$ cat config.mk
export PLATFORM = asap7
export DESIGN_NAME = traffic_phase_ctrl
export DESIGN_NICKNAME = d
export VERILOG_FILES = /design/src/rtl/traffic_pkg.sv /design/src/rtl/tick_prescaler.sv /design/src/rtl/traffic_phase_ctrl.sv
export SDC_FILE = /design/constraint.sdc
export NUM_CORES = 1
export LEC_CHECK = 0
export ABC_AREA = 1
export BUFFER_PORTS_ARGS = -buffer_cell BUFx4_ASAP7_75t_R
export CAP_MARGIN = 10
export CORE_ASPECT_RATIO = 1.5
export CORE_MARGIN = 1.2
export CORE_UTILIZATION = 55
export CORNER = TC
export CTS_CLUSTER_SIZE = 10
export DETAILED_ROUTE_END_ITERATION = 10
export GPL_TIMING_DRIVEN = 0
export PLACE_DENSITY = 0.75
export SYNTH_ARGS = -nofsm -noshare
export SYNTH_HDL_FRONTEND = slang
export SYNTH_SLANG_ARGS = --single-unit
$ cat constraint.sdc
# times in ps, capacitances in fF
create_clock -name clk -period 330 [get_ports clk]
set_input_delay 49.5 -clock clk [delete_from_list [all_inputs] [get_ports clk]]
set_output_delay 49.5 -clock clk [all_outputs]
set_load 0.5 [all_outputs]
$ cat src/rtl/traffic_pkg.sv
// -----------------------------------------------------------------------------
// traffic_pkg
// Shared definitions for the two-road intersection phase sequencer:
//   - phase codes (3-bit) as reported on the phase output
//   - {R,Y,G} light codes
//   - phase-to-light decode and the normal phase succession
// -----------------------------------------------------------------------------
package traffic_pkg;

    typedef enum logic [2:0] {
        PH_NS_G    = 3'd0,
        PH_NS_Y    = 3'd1,
        PH_EW_G    = 3'd2,
        PH_EW_Y    = 3'd3,
        PH_ALL_RED = 3'd4,
        PH_FLASH   = 3'd5
    } phase_t;

    localparam logic [2:0] LT_RED = 3'b100;
    localparam logic [2:0] LT_YEL = 3'b010;
    localparam logic [2:0] LT_GRN = 3'b001;
    localparam logic [2:0] LT_OFF = 3'b000;

    typedef struct packed {
        logic [2:0] ns;
        logic [2:0] ew;
    } lights_t;

    // Light pattern shown for a phase. In FLASH both roads blink yellow.
    function automatic lights_t phase_lights(input phase_t ph, input logic blink);
        lights_t l;
        l.ns = LT_RED;
        l.ew = LT_RED;
        case (ph)
            PH_NS_G:    l.ns = LT_GRN;
            PH_NS_Y:    l.ns = LT_YEL;
            PH_EW_G:    l.ew = LT_GRN;
            PH_EW_Y:    l.ew = LT_YEL;
            PH_FLASH: begin
                l.ns = blink ? LT_YEL : LT_OFF;
                l.ew = blink ? LT_YEL : LT_OFF;
            end
            default: ;
        endcase
        return l;
    endfunction

    // Successor on a normal countdown expiry. FLASH never expires by
    // countdown; it is left only through the flash input.
    function automatic phase_t next_phase(input phase_t ph);
        phase_t n;
        n = PH_NS_G;
        case (ph)
            PH_NS_G: n = PH_NS_Y;
            PH_NS_Y: n = PH_EW_G;
            PH_EW_G: n = PH_EW_Y;
            PH_EW_Y: n = PH_NS_G;
            default: n = PH_NS_G;
        endcase
        return n;
    endfunction

    function automatic logic is_green(input phase_t ph);
        return (ph == PH_NS_G) || (ph == PH_EW_G);
    endfunction

endpackage

$ cat src/rtl/tick_prescaler.sv
// -----------------------------------------------------------------------------
// tick_prescaler
// Divides clk down to the countdown tick. Counts 0..TICK_DIV-1 and pulses
// tick for one cycle while the count sits at TICK_DIV-1, then wraps.
//   clk   in  system clock
//   rst   in  synchronous reset, active-high
//   clr   in  synchronous clear (flash entry/exit realigns the tick)
//   tick  out one-cycle pulse every TICK_DIV cycles
// -----------------------------------------------------------------------------
module tick_prescaler #(
    parameter int TICK_DIV = 10
) (
    input  logic clk,
    input  logic rst,
    input  logic clr,
    output logic tick
);

    localparam int            CW   = (TICK_DIV > 1) ? $clog2(TICK_DIV) : 1;
    localparam logic [CW-1:0] LAST = CW'(TICK_DIV - 1);

    logic [CW-1:0] r_count;

    assign tick = (r_count == LAST);

    // NOTE: sequential state uses non-blocking assignments so every register
    // samples the pre-edge value of every other register.
    always_ff @(posedge clk) begin
        if (rst || clr) begin
            r_count <= '0;
        end else if (tick) begin
            r_count <= '0;
        end else begin
            r_count <= r_count + CW'(1);
        end
    end

endmodule

$ cat src/rtl/traffic_phase_ctrl.sv
// -----------------------------------------------------------------------------
// traffic_phase_ctrl
// Phase sequencer for the two-road intersection. Steps NS/EW lights through
// green, yellow and all-red, shortens green on a pedestrian request and
// handles the flash (fault/night) override.
//   clk       in   system clock
//   rst       in   synchronous reset, active-high
//   ped_req   in   pedestrian button level
//   flash     in   flash override level
//   ns_light  out  NS {R,Y,G}
//   ew_light  out  EW {R,Y,G}
//   numout    out  ticks remaining in phase minus 1
//   phase     out  current phase code
//   ped_pend  out  pedestrian request latched, not yet served
// -----------------------------------------------------------------------------
module traffic_phase_ctrl
    import traffic_pkg::*;
#(
    parameter int TICK_DIV   = 10,
    parameter int T_GREEN_NS = 30,
    parameter int T_GREEN_EW = 15,
    parameter int T_YELLOW   = 3,
    parameter int T_ALLRED   = 2,
    parameter int T_PED_MIN  = 5
) (
    input  logic       clk,
    input  logic       rst,
    input  logic       ped_req,
    input  logic       flash,
    output logic [2:0] ns_light,
    output logic [2:0] ew_light,
    output logic [7:0] numout,
    output logic [2:0] phase,
    output logic       ped_pend
);

    localparam logic [7:0] PED_M1 = 8'(T_PED_MIN - 1);

    // Countdown load value on entry to a phase.
    function automatic logic [7:0] phase_len_m1(input phase_t ph);
        logic [7:0] v;
        v = 8'd0;
        case (ph)
            PH_NS_G:    v = 8'(T_GREEN_NS - 1);
            PH_NS_Y:    v = 8'(T_YELLOW - 1);
            PH_EW_G:    v = 8'(T_GREEN_EW - 1);
            PH_EW_Y:    v = 8'(T_YELLOW - 1);
            PH_ALL_RED: v = 8'(T_ALLRED - 1);
            default:    v = 8'd0;
        endcase
        return v;
    endfunction

    phase_t     r_phase;
    logic [7:0] r_numout;
    logic       r_ped_pend;
    logic       r_blink;
    lights_t    r_lights;

    phase_t     w_phase_nxt;
    logic [7:0] w_numout_nxt;
    logic [7:0] w_numout_dec;
    logic       w_ped_nxt;
    logic       w_blink_nxt;
    lights_t    w_lights_nxt;
    logic       w_tick;
    logic       w_clr;
    logic       w_enter_yel;

    tick_prescaler #(
        .TICK_DIV (TICK_DIV)
    ) u_prescaler (
        .clk  (clk),
        .rst  (rst),
        .clr  (w_clr),
        .tick (w_tick)
    );

    assign w_numout_dec = r_numout - 8'd1;

    // NOTE: every signal written here gets a default first, so no path
    // leaves one unassigned and no latch is inferred.
    always_comb begin
        w_phase_nxt  = r_phase;
        w_numout_nxt = r_numout;
        w_blink_nxt  = r_blink;
        w_clr        = 1'b0;
        w_enter_yel  = 1'b0;

        if (flash && (r_phase != PH_FLASH)) begin
            // Flash entry restarts the prescaler so the first blink lasts a
            // full tick period.
            w_phase_nxt  = PH_FLASH;
            w_numout_nxt = 8'd0;
            w_blink_nxt  = 1'b1;
            w_clr        = 1'b1;
        end else if (!flash && (r_phase == PH_FLASH)) begin
            w_phase_nxt  = PH_ALL_RED;
            w_numout_nxt = phase_len_m1(PH_ALL_RED);
            w_clr        = 1'b1;
        end else if (w_tick) begin
            if (r_phase == PH_FLASH) begin
                w_blink_nxt = ~r_blink;
            end else if (r_numout == 8'd0) begin
                w_phase_nxt  = next_phase(r_phase);
                w_numout_nxt = phase_len_m1(w_phase_nxt);
                w_enter_yel  = (w_phase_nxt == PH_NS_Y) || (w_phase_nxt == PH_EW_Y);
            end else if (r_ped_pend && is_green(r_phase)) begin
                // Cut to the pedestrian minimum, but never lengthen.
                w_numout_nxt = (w_numout_dec < PED_M1) ? w_numout_dec : PED_M1;
            end else begin
                w_numout_nxt = w_numout_dec;
            end
        end

        // A new press in the same cycle as the yellow entry survives it.
        w_ped_nxt    = ped_req | (r_ped_pend & ~w_enter_yel);
        w_lights_nxt = phase_lights(w_phase_nxt, w_blink_nxt);
    end

    always_ff @(posedge clk) begin
        if (rst) begin
            r_phase    <= PH_NS_G;
            r_numout   <= phase_len_m1(PH_NS_G);
            r_ped_pend <= 1'b0;
            r_blink    <= 1'b0;
            r_lights   <= phase_lights(PH_NS_G, 1'b0);
        end else begin
            r_phase    <= w_phase_nxt;
            r_numout   <= w_numout_nxt;
            r_ped_pend <= w_ped_nxt;
            r_blink    <= w_blink_nxt;
            r_lights   <= w_lights_nxt;
        end
    end

    assign ns_light = r_lights.ns;
    assign ew_light = r_lights.ew;
    assign numout   = r_numout;
    assign phase    = r_phase;
    assign ped_pend = r_ped_pend;

endmodule
==> summary.md, run 1 <==
| Metric | Value |
|---|---|
| Status | finished clean |
| # Max-Cap Violations | 0 |
| Peak supply drop | 3.38 mV |
| Clk pwr share | 26.5% |
| Psw | 0.0519 mW |
| Crit path kind | register to register |
| Mapped Area | 20.5 um2 |
| Slowest CP cell | DFFHQNx1 |
| Clock skew | 5.34 ps |
| Relative slew slack | 75.3% |
| DR WL M3 | 216 um |
| RSZ-0062 raised after global routing | false |
| Placed Area | 24.1 um2 |
| Vias in the first global route | 1409 |
| Pint | 0.128 mW |
| Post-Syn Area per Cell | 0.120 um2 |
| Post-Place Cells | 245 |
| CTS tree | built |
| Antenna viol nets, final | 0 |
| DRC viols | 0 |
| Combinational family with the most area after synthesis | simple AND/OR/NAND/NOR gates |
| Sequential cell area fraction in the yosys report | 32.7% |
| M4 wire len | 27 um |
| Worst hold path type | input port to register |
| Crit start category | register |
| H-tree levels | 1 |
| #FFs+latches synth | 23 |
| First-pass GRT wire length | 607 um |
| Reg clk slew, reported paths | 42 ps |
| Global route overflow | 0 |
| Multi-input logic area | 11.7 um2 |
| Min cycle time layout | 297 ps |
| Final wirelength | 361 um |
| Fin cells | 249 |
| Clk Latency, worst-skew pair | 49 ps |
| Post-synthesis simple-gate area fraction | 31.7% |
| Total power per unit cell area | 7340 nW/um2 |
| 1st-iter DRT viols | 15 |
| Req. time, crit path | 367 ps |
| Routing usage on M4 | 1.91% |
| WL/cell | 1.45 um |
| Commonest non-fill, non-tap cell in the layout | INVx1 |
| Hold buffer count at CTS | 0 |
| Most Crowded Layer GR | M3 |
| Fraction of the mapped netlist area in adder cells | 0% |
| Crit path capture type | register |
| Final nets | 200 |
| Max Slew Vio Count | 0 |
| Sequential cell area | 6.71 um2 |
| Crit-path cells | INVx1 > NOR2x1 > NAND3x2 > NOR2x1 > OAI21x1 > OAI21x1 > NAND2x1 > INVx1 > AND3x2 |
| Max Clk Rate | 3370 MHz |
| Vias | 1361 |
| CTS Sinks | 23 |
| Routability Congestion | 0.480 |
| Antenna cells | 0 |
| Total CTS buffers | 3 |
| GR Util M3 | 15.3% |
| Ys Warns | 1 |
| Largest net degree at the start of global routing | 14 |
| Post-route cell area | 24.5 um2 |
| M2 Usage GRT | 12.3% |
| Final period util | 89.9% |
| Die area | 72.9 um2 |
| Post-CTS Setup Bufs | 0 |
| Compound-Gate Fraction of Synth Area | 20.8% |
| Boundary pin count | 22 |
| Final setup fails | 0 |
| Leak | 21.0 nW |
| Fraction of layout cells with a size suffix above 1 | 32.3% |
| CTS resizes | 0 |
| Core area | 35.8 um2 |
| Tightest Pin Transition | 79.0 ps |
| Overall routing resource usage | 6.55% |
| Vias per inst | 5.47 |
| M2 Wirelength | 111 um |
| Synthesized net count | 175 |
| Sequential share of power | 50.1% |
| Critical Path AT | 334 ps |
| Hold Vio Cnt, Final | 0 |
| CP max stage delay | 64 ps |
| Cells after Synth | 171 |
| Total negative slack | 0 ps |
| DP Wirelength | 309 um |
| Logic pwr share | 23.4% |
| Switching Fraction | 28.8% |
| DRT Pass-1 Iters | 2 |
| XOR/XNOR Fraction of Synth Area | 4.70% |
| Layout area overhead | 19.7% |
| Root Driver | BUFx2 |
| # port buffers | 20 |
| Cell Rows | 27 |
| Crit path max fanout | 7 |
| Initial Util | 57.2% |
| Synth unique cells | 26 |
| Die Height | 9.87 um |
| Clk buf depth | 2 |
| Most frequent cells in the layout | INVx1 (35), DFFHQNx1 (23), BUFx4 (20) |
| Chip width | 7.38 um |
| Fillers | 209 |
-- final timing paths --
check | cells after the start | slack (ps) | start | endpoint
max reg2reg | 9 | 33 | u_prescaler.r_count[1] | ew_light[0]
min | 2 | 15 | rst | r_blink
min reg2reg | 1 | 66 | u_prescaler.r_count[0] | u_prescaler.r_count[0]
max | 9 | 33 | u_prescaler.r_count[1] | ew_light[0]
-- layout make-up --
| type | count | area share [%] |
|---|---|---|
| multi-input combinational | 107 | 47.8 |
| inverter | 40 | 8.03 |
| sequential | 23 | 27.3 |
| tap | 54 | 6.42 |
| clock buffer | 4 | 1.72 |
| buffer | 1 | 0.357 |
| timing repair buffer | 20 | 8.32 |
-- Yosys cell counts (all sizes together) --
cell type | number | area (um2)
INV | 40 | 1.97
NAND3 | 3 | 0.744
AOI21 | 9 | 1.05
AOI211 | 1 | 0.175
AO21 | 11 | 0.962
OR3 | 5 | 0.437
OAI21 | 9 | 1.05
NAND2 | 15 | 1.43
AND3 | 9 | 0.816
NOR3 | 3 | 0.612
DFFHQN | 23 | 6.71
XOR2 | 6 | 0.962
AND4 | 1 | 0.102
NOR2 | 18 | 1.75
BUF | 1 | 0.0875
OA21 | 10 | 1.02
AND2 | 7 | 0.612
-- critical path: cells and delay by family, from the launching register on --
kind	cells	cell delay [ps]
flops	1	64
simple gates	5	137
buf+inv	2	37
compound gates	2	43
-- metrics by stage --
step	setup WS, ps	utilization, %	total power [mW]	hold slack [ps]
3_3_place_gp	43.8	67.3	0.135	66.8
5_1_grt	17.7	68.5	0.185	14.0
6_report	33.4	68.5	0.180	14.5
4_1_cts	35.6	68.5	0.181	13.7
3_5_place_dp	39.7	67.3	0.136	67.9
2_1_floorplan	63.4	-	0.126	60.3
-- state kept, by name (all words and copies together) (netlist names) --
name / count
r_blink: 1
u_prescaler.r_count: 4
phase: 3
ns_light: 3
ew_light: 3
ped_pend: 1
numout: 8
-- layer usage --
| metal | up-vias | part of all wire [%] |
|---|---|---|
| M7 | - | 0 |
| M1 | 579 | - |
| M3 | 56 | 60 |
| M5 | 0 | 1.7 |
| M6 | 0 | 0 |
| M2 | 713 | 31 |
| M4 | 13 | 7.5 |
-- power groups by stage --
stage / logic [mW] / clock network [mW] / registers (mW)
floorplan: 0.0324 / 0 / 0.0933
global route: 0.0443 / 0.0499 / 0.0904
CTS: 0.0422 / 0.0487 / 0.0902
global placement: 0.0415 / 0 / 0.0937
finish: 0.0421 / 0.0477 / 0.0901
detailed placement: 0.0421 / 0 / 0.0938
-- kinds of logic (layout without fill, tap and decap cells) --
logic type / after synthesis / after routing
simple gates: 61 / 61
flops: 23 / 23
xor+xnor: 6 / 6
compound gates: 40 / 40
buf+inv: 41 / 65
No activity file was read; power rests on OpenSTA's default activity.
==> run 2: changes to the inputs <==
Settings changed: ABC_AREA 1 to unset, BUFFER_PORTS_ARGS -buffer_cell BUFx4_ASAP7_75t_R to unset, DONT_BUFFER_PORTS set to 1, PLACE_DENSITY 0.75 to 0.7.
==> run 2 against run 1 <==
Effect of this change:
- via count is the same
- synthesized cell count shrank 9.4%
- core utilization shrank 4.2 points
- die area shrank 4.2%
- largest power group unchanged
==> summary.md, run 2 <==
| Metric | Value |
|---|---|
| Reg clk slew, reported paths | 41 ps |
| Leak | 17.7 nW |
| Global route overflow | 0 |
| Relative slew slack | 79.2% |
| Max reg flops | 8 |
| Clk pwr share | 28.3% |
| Hold Vio Cnt, Final | 0 |
| Switching Fraction | 26.5% |
| Boundary pin count | 22 |
| Asr flop ratio synth | 0% |
| 1st-iter DRT viols | 29 |
| Synth unique cells | 33 |
| Tightest Pin Transition | 66.6 ps |
| # port buffers | 0 |
| Root Driver | BUFx2 |
| Ys Warns | 1 |
| Most used cell, CP | OA211x2 |
| Clk buf depth | 2 |
| Min cycle time layout | 308 ps |
| Post-synth top cells | DFFHQNx1 (23), INVx1 (23), AO21x1 (16), OA21x2 (16), AND2x2 (12) |
| Vias | 1361 |
| Status | finished clean |
| Final period util | 93.3% |
| Worst hold path type | input port to register |
| Cell Rows | 26 |
| Max Slew Vio Count | 0 |
| Antenna viol nets, final | 0 |
| Sequential cell area fraction in the yosys report | 34.8% |
| Layout area overhead | 11.2% |
| Req. time, crit path | 383 ps |
| Ranking of synthesized cells by area | DFFHQNx1 (35%), OA21x2 (8.5%), AO21x1 (7.3%), AND2x2 (5.4%), INVx1 (5.2%) |
| Post-CTS Setup Bufs | 0 |
| Post-Syn Area per Cell | 0.124 um2 |
| Reg2reg setup slack | 22 ps |
| Core area | 33.4 um2 |
| Post-synth top flop | DFFHQNx1 |
| Clk Latency, worst-skew pair | 49 ps |
| Pint | 0.124 mW |
| Crit start category | register |
| Mapped Area | 19.3 um2 |
| Clock skew | 4.86 ps |
| Sequential share of power | 52.5% |
| Max Clk Rate | 3250 MHz |
| Worst hold start | ped_req |
| Total negative slack | 0 ps |
| Psw | 0.0448 mW |
| Critical Path AT | 361 ps |
| Total power per unit cell area | 7900 nW/um2 |
| DRT Pass-1 Iters | 4 |
| Vias per inst | 6.36 |
| Synth area leader | DFFHQNx1 |
| CP max stage delay | 80 ps |
| Overall routing resource usage | 6.67% |
| Final nets | 167 |
| Vias in the first global route | 1309 |
| Final wirelength | 356 um |
| Final hold slack | 15.7 ps |
| Crit-path cells | INVx3 > OR4x2 > OR5x1 > OA211x2 > BUFx6f > OA211x2 |
| Final setup fails | 0 |
| Slowest CP cell | DFFHQNx1 |
| DRC viols | 0 |
| Core Util, Final | 64.2% |
| Logic pwr share | 19.2% |
| Die area | 69.8 um2 |
| Fraction of layout cells with a size suffix above 1 | 37.0% |
| First-pass GRT wire length | 580 um |
| Cells after Synth | 155 |
| Peak supply drop | 3.08 mV |
| Most frequent cells in the layout | INVx1 (23), DFFHQNx1 (23), OA21x2 (16), AO21x1 (16), AND2x2 (12) |
| Worst reg2reg path startpoint | u_prescaler.r_count[1] |
| CP top delay family | simple AND/OR/NAND/NOR gates |
| Routability Congestion | 0.478 |
| Largest net degree at the start of global routing | 14 |
| CTS tree | built |
| # Max-Cap Violations | 0 |
| Die Height | 9.65 um |
| Crit path capture type | register |
| H-tree levels | 1 |
| Chip width | 7.23 um |
| Worst setup path startpoint | u_prescaler.r_count[1] |
| Antenna cells | 0 |
| Buffers plus inverters on the worst setup path | 2 |
| DP Wirelength | 284 um |
| Crit path max fanout | 8 |
| Crit path kind | register to register |
| CTS Sinks | 23 |
| WL/cell | 1.66 um |
| RSZ-0062 raised after global routing | false |
| Synthesized net count | 159 |
| #FFs+latches synth | 23 |
| Initial Util | 57.8% |
| Total CTS buffers | 3 |
| Yosys top cell area share | 34.8% |
## run 2: worst register-to-register path: cells and delay by family, from the launching register on
family / cells / stage delay [ps]
AND/OR/NAND/NOR: 2 / 120
flip-flops: 1 / 80
AO/OA/AOI/OAI: 2 / 78
buffers and inverters: 2 / 35
## run 2: power groups by stage
stage	logic [mW]	clock network, mW	registers, mW
3_5_place_dp	0.0317	0	0.0925
6_report	0.0325	0.0479	0.0889
3_3_place_gp	0.0314	0	0.0925
4_1_cts	0.0324	0.0481	0.0889
2_1_floorplan	0.0288	0	0.0921
5_1_grt	0.0343	0.0501	0.0892
## run 2: what timing repair did
action / 4_1_cts / 5_1_grt
hold buffers: 2 / 1
endpoints found under the hold margin: 5 / 1
endpoints found under the setup margin: 0 / 0
gates resized for setup: 0 / 0
## run 2: final timing paths
kind                 end  depth (start not counted)
max reg2reg  ns_light[1]                          6
max          ns_light[1]                          6
min             ped_pend                          2
min reg2reg    numout[7]                          2
## run 2: area by class of cell
type                            count  area (um2)
Timing Repair Buffer                3       0.219
Buffer                              5       0.525
Tap cell                           52        1.52
Multi-Input combinational cell    102        10.9
Sequential cell                    23        6.71
Inverter                           25        1.14
Clock buffer                        4       0.423
Fill cell                         192        11.9
## run 2: cells by family (layout without fill, tap and decap cells)
kind of cell | after synthesis | count (layout) | share of synthesized area [%]
compound gates | 52 | 52 | 29.8
flops | 23 | 23 | 34.8
xor+xnor | 5 | 5 | 4.16
simple gates | 45 | 45 | 22.6
buf+inv | 30 | 37 | 8.62
## run 2: stage by stage
stage | std cells | cell area, um2 | setup WS, ps | total power, mW
after detailed placement | 207 | 20.8 | 24.9 | 0.124
final | 214 | 21.4 | 22.0 | 0.169
after global routing | 214 | 21.4 | 14.4 | 0.174
after CTS | 213 | 21.4 | 24.6 | 0.169
after global placement | 207 | 20.8 | 26.5 | 0.124
after floorplan | 155 | 19.3 | 39.1 | 0.121
## run 2: layer usage
metal | global-route usage, % | vias up | wire length [um]
M3 | 15.6 | 67 | 199
M2 | 12.2 | 722 | 114
M7 | 0 | - | 0
M1 | - | 556 | -
M4 | 2.08 | 16 | 28
M6 | 0 | 0 | 0
M5 | 2.09 | 0 | 14
==> run 3: changes to the inputs <==
Settings changed: BUFFER_PORTS_ARGS set to -buffer_cell BUFx4_ASAP7_75t_R, CELL_PAD_IN_SITES_DETAIL_PLACEMENT set to 0, CELL_PAD_IN_SITES_GLOBAL_PLACEMENT set to 1, CORE_UTILIZATION 55 to 44, DONT_BUFFER_PORTS 1 to unset, PLACE_DENSITY 0.7 to 0.77.
==> run 3 against run 2 <==
Effect of this change:
- clock power decreased by 21%
- global-route usage decreased by 0.83 points
- setup slack got worse by 7.8 ps
- sequential share of layout area decreased by 2.5 points
- core utilization decreased by 8.6 points
- sequential cell count unchanged
- sequential power about the same
- critical path depth unchanged
- clock skew increased by 0.68 ps
- final area increased by 8.7%
- register-to-register slack got worse by 8 ps
- critical path type unchanged
- critical endpoint unchanged
- largest cell class unchanged
==> summary.md, run 3 (synthesis gave the netlist of run 2 again) <==
| Metric | Value |
|---|---|
| DP Wirelength | 301 um |
| Fraction of layout cells with a size suffix above 1 | 43.0% |
| Crit path max fanout | 8 |
| Total negative slack | 0 ps |
| DRC viols | 0 |
| Req. time, crit path | 378 ps |
| Reg2reg path depth | 6 |
| Antenna viol nets, final | 0 |
| Post-route cell area | 23.3 um2 |
| Overall routing resource usage | 5.84% |
| Core Util, Final | 55.7% |
| # Max-Cap Violations | 0 |
| H-tree levels | 1 |
| Max Clk Rate | 3170 MHz |
| Max Slew Vio Count | 0 |
| First-pass GRT wire length | 620 um |
| Most frequent cells in the layout | INVx1 (23), DFFHQNx1 (23), BUFx4 (20) |
| Cell Rows | 29 |
| Vias in the first global route | 1380 |
| CTS Sinks | 23 |
| Initial Util | 46.0% |
| Final period util | 95.7% |
| Hold buffer count at CTS | 0 |
| Boundary pin count | 22 |
| RSZ-0062 raised after global routing | false |
| Total power per unit cell area | 7060 nW/um2 |
| CTS tree | built |
| Final wirelength | 380 um |
| Die area | 82.0 um2 |
| Chip width | 7.80 um |
| Antenna cells | 0 |
| WL/cell | 1.60 um |
| Largest net degree at the start of global routing | 13 |
| Clock skew | 5.55 ps |
| Placed Area | 23.0 um2 |
| Tightest Pin Transition | 66.1 ps |
| Worst hold path type | input port to register |
| Leak | 20.6 nW |
| Clk buf depth | 2 |
| Total CTS buffers | 3 |
| Critical Path AT | 364 ps |
| Vias per inst | 6.03 |
| 1st-iter DRT viols | 20 |
| Crit start category | register |
| Core area | 41.9 um2 |
| Root Driver | BUFx2 |
| Global route overflow | 0 |
| Post-CTS Setup Bufs | 0 |
| DRT Pass-1 Iters | 4 |
| Fillers | 241 |
| Hold Path Depth | 2 |
| # port buffers | 20 |
| Die Height | 10.5 um |
| Clk Latency, worst-skew pair | 50 ps |
| Vias | 1429 |
| Crit path kind | register to register |
| Relative slew slack | 79.4% |
| Routability Congestion | 0.476 |
| Layout area overhead | 20.9% |
| Reg clk slew, reported paths | 41 ps |
| Status | finished clean |
| Max reg flops | 8 |
| Final nets | 184 |
| Hold Vio Cnt, Final | 0 |
| Min cycle time layout | 316 ps |
| Final setup fails | 0 |
| Crit path capture type | register |
| Peak supply drop | 3.34 mV |
| CTS resizes | 0 |
==> run 3: cell count changes in the layout (fill, tap and decap cells not counted) <==
cell / previous run / this run
BUFx4: 0 / 20
BUFx10: 1 / 0
BUFx2: 8 / 6
==> run 3: layout make-up <==
class,count,area (um2),share of cell area [%]
flip-flops and latches,23,6.71,28.8
plain buffers,5,0.525,2.25
well taps,58,1.69,7.26
multi-input cells,102,10.9,46.8
repair buffers,20,2.04,8.76
clock buffers,4,0.292,1.25
inverters,25,1.14,4.88
==> run 3: critical path: stages (launching register included) <==
cell and delay, ps:
DFFHQNx1 80, INVx3 16, OR4x2 62, OR5x1 58, OA211x2 43, BUFx6f 19, OA211x2 36
==> run 3: worst paths after layout <==
path                 endpoint                    from  slack [ps]
setup / recovery  ns_light[1]  u_prescaler.r_count[1]          14
hold / removal       ped_pend                 ped_req          25
setup reg to reg  ns_light[1]  u_prescaler.r_count[1]          14
hold reg to reg     numout[7]               numout[7]          68
==> run 3: report_power, final <==
part / switching [mW] / leakage, nW / total [mW] / internal [mW]
Clock: 0.0253 / 0.273 / 0.0377 / 0.0124
Sequential: 0.00346 / 5.15 / 0.0890 / 0.0855
Combinational: 0.0165 / 15.2 / 0.0378 / 0.0214
Total: 0.0452 / 20.6 / 0.165 / 0.119
==> run 3: through the flow <==
step	setup WS, ps	std cells	power, mW	hold WS [ps]
final	14.3	237	0.165	25.2
after CTS	17.2	237	0.165	24.3
after detailed placement	23.8	233	0.131	68.8
after global placement	25.7	233	0.130	67.2
after floorplan	39.1	155	0.121	55.2
after global routing	9.03	237	0.170	21.7
==> run 3: layer usage <==
layer / track usage [%] / routed length [um]
M2: 11.7 / 132
M3: 12.7 / 203
M4: 2.06 / 32
M5: 1.60 / 10
M6: 0 / 0
M7: 0 / 0
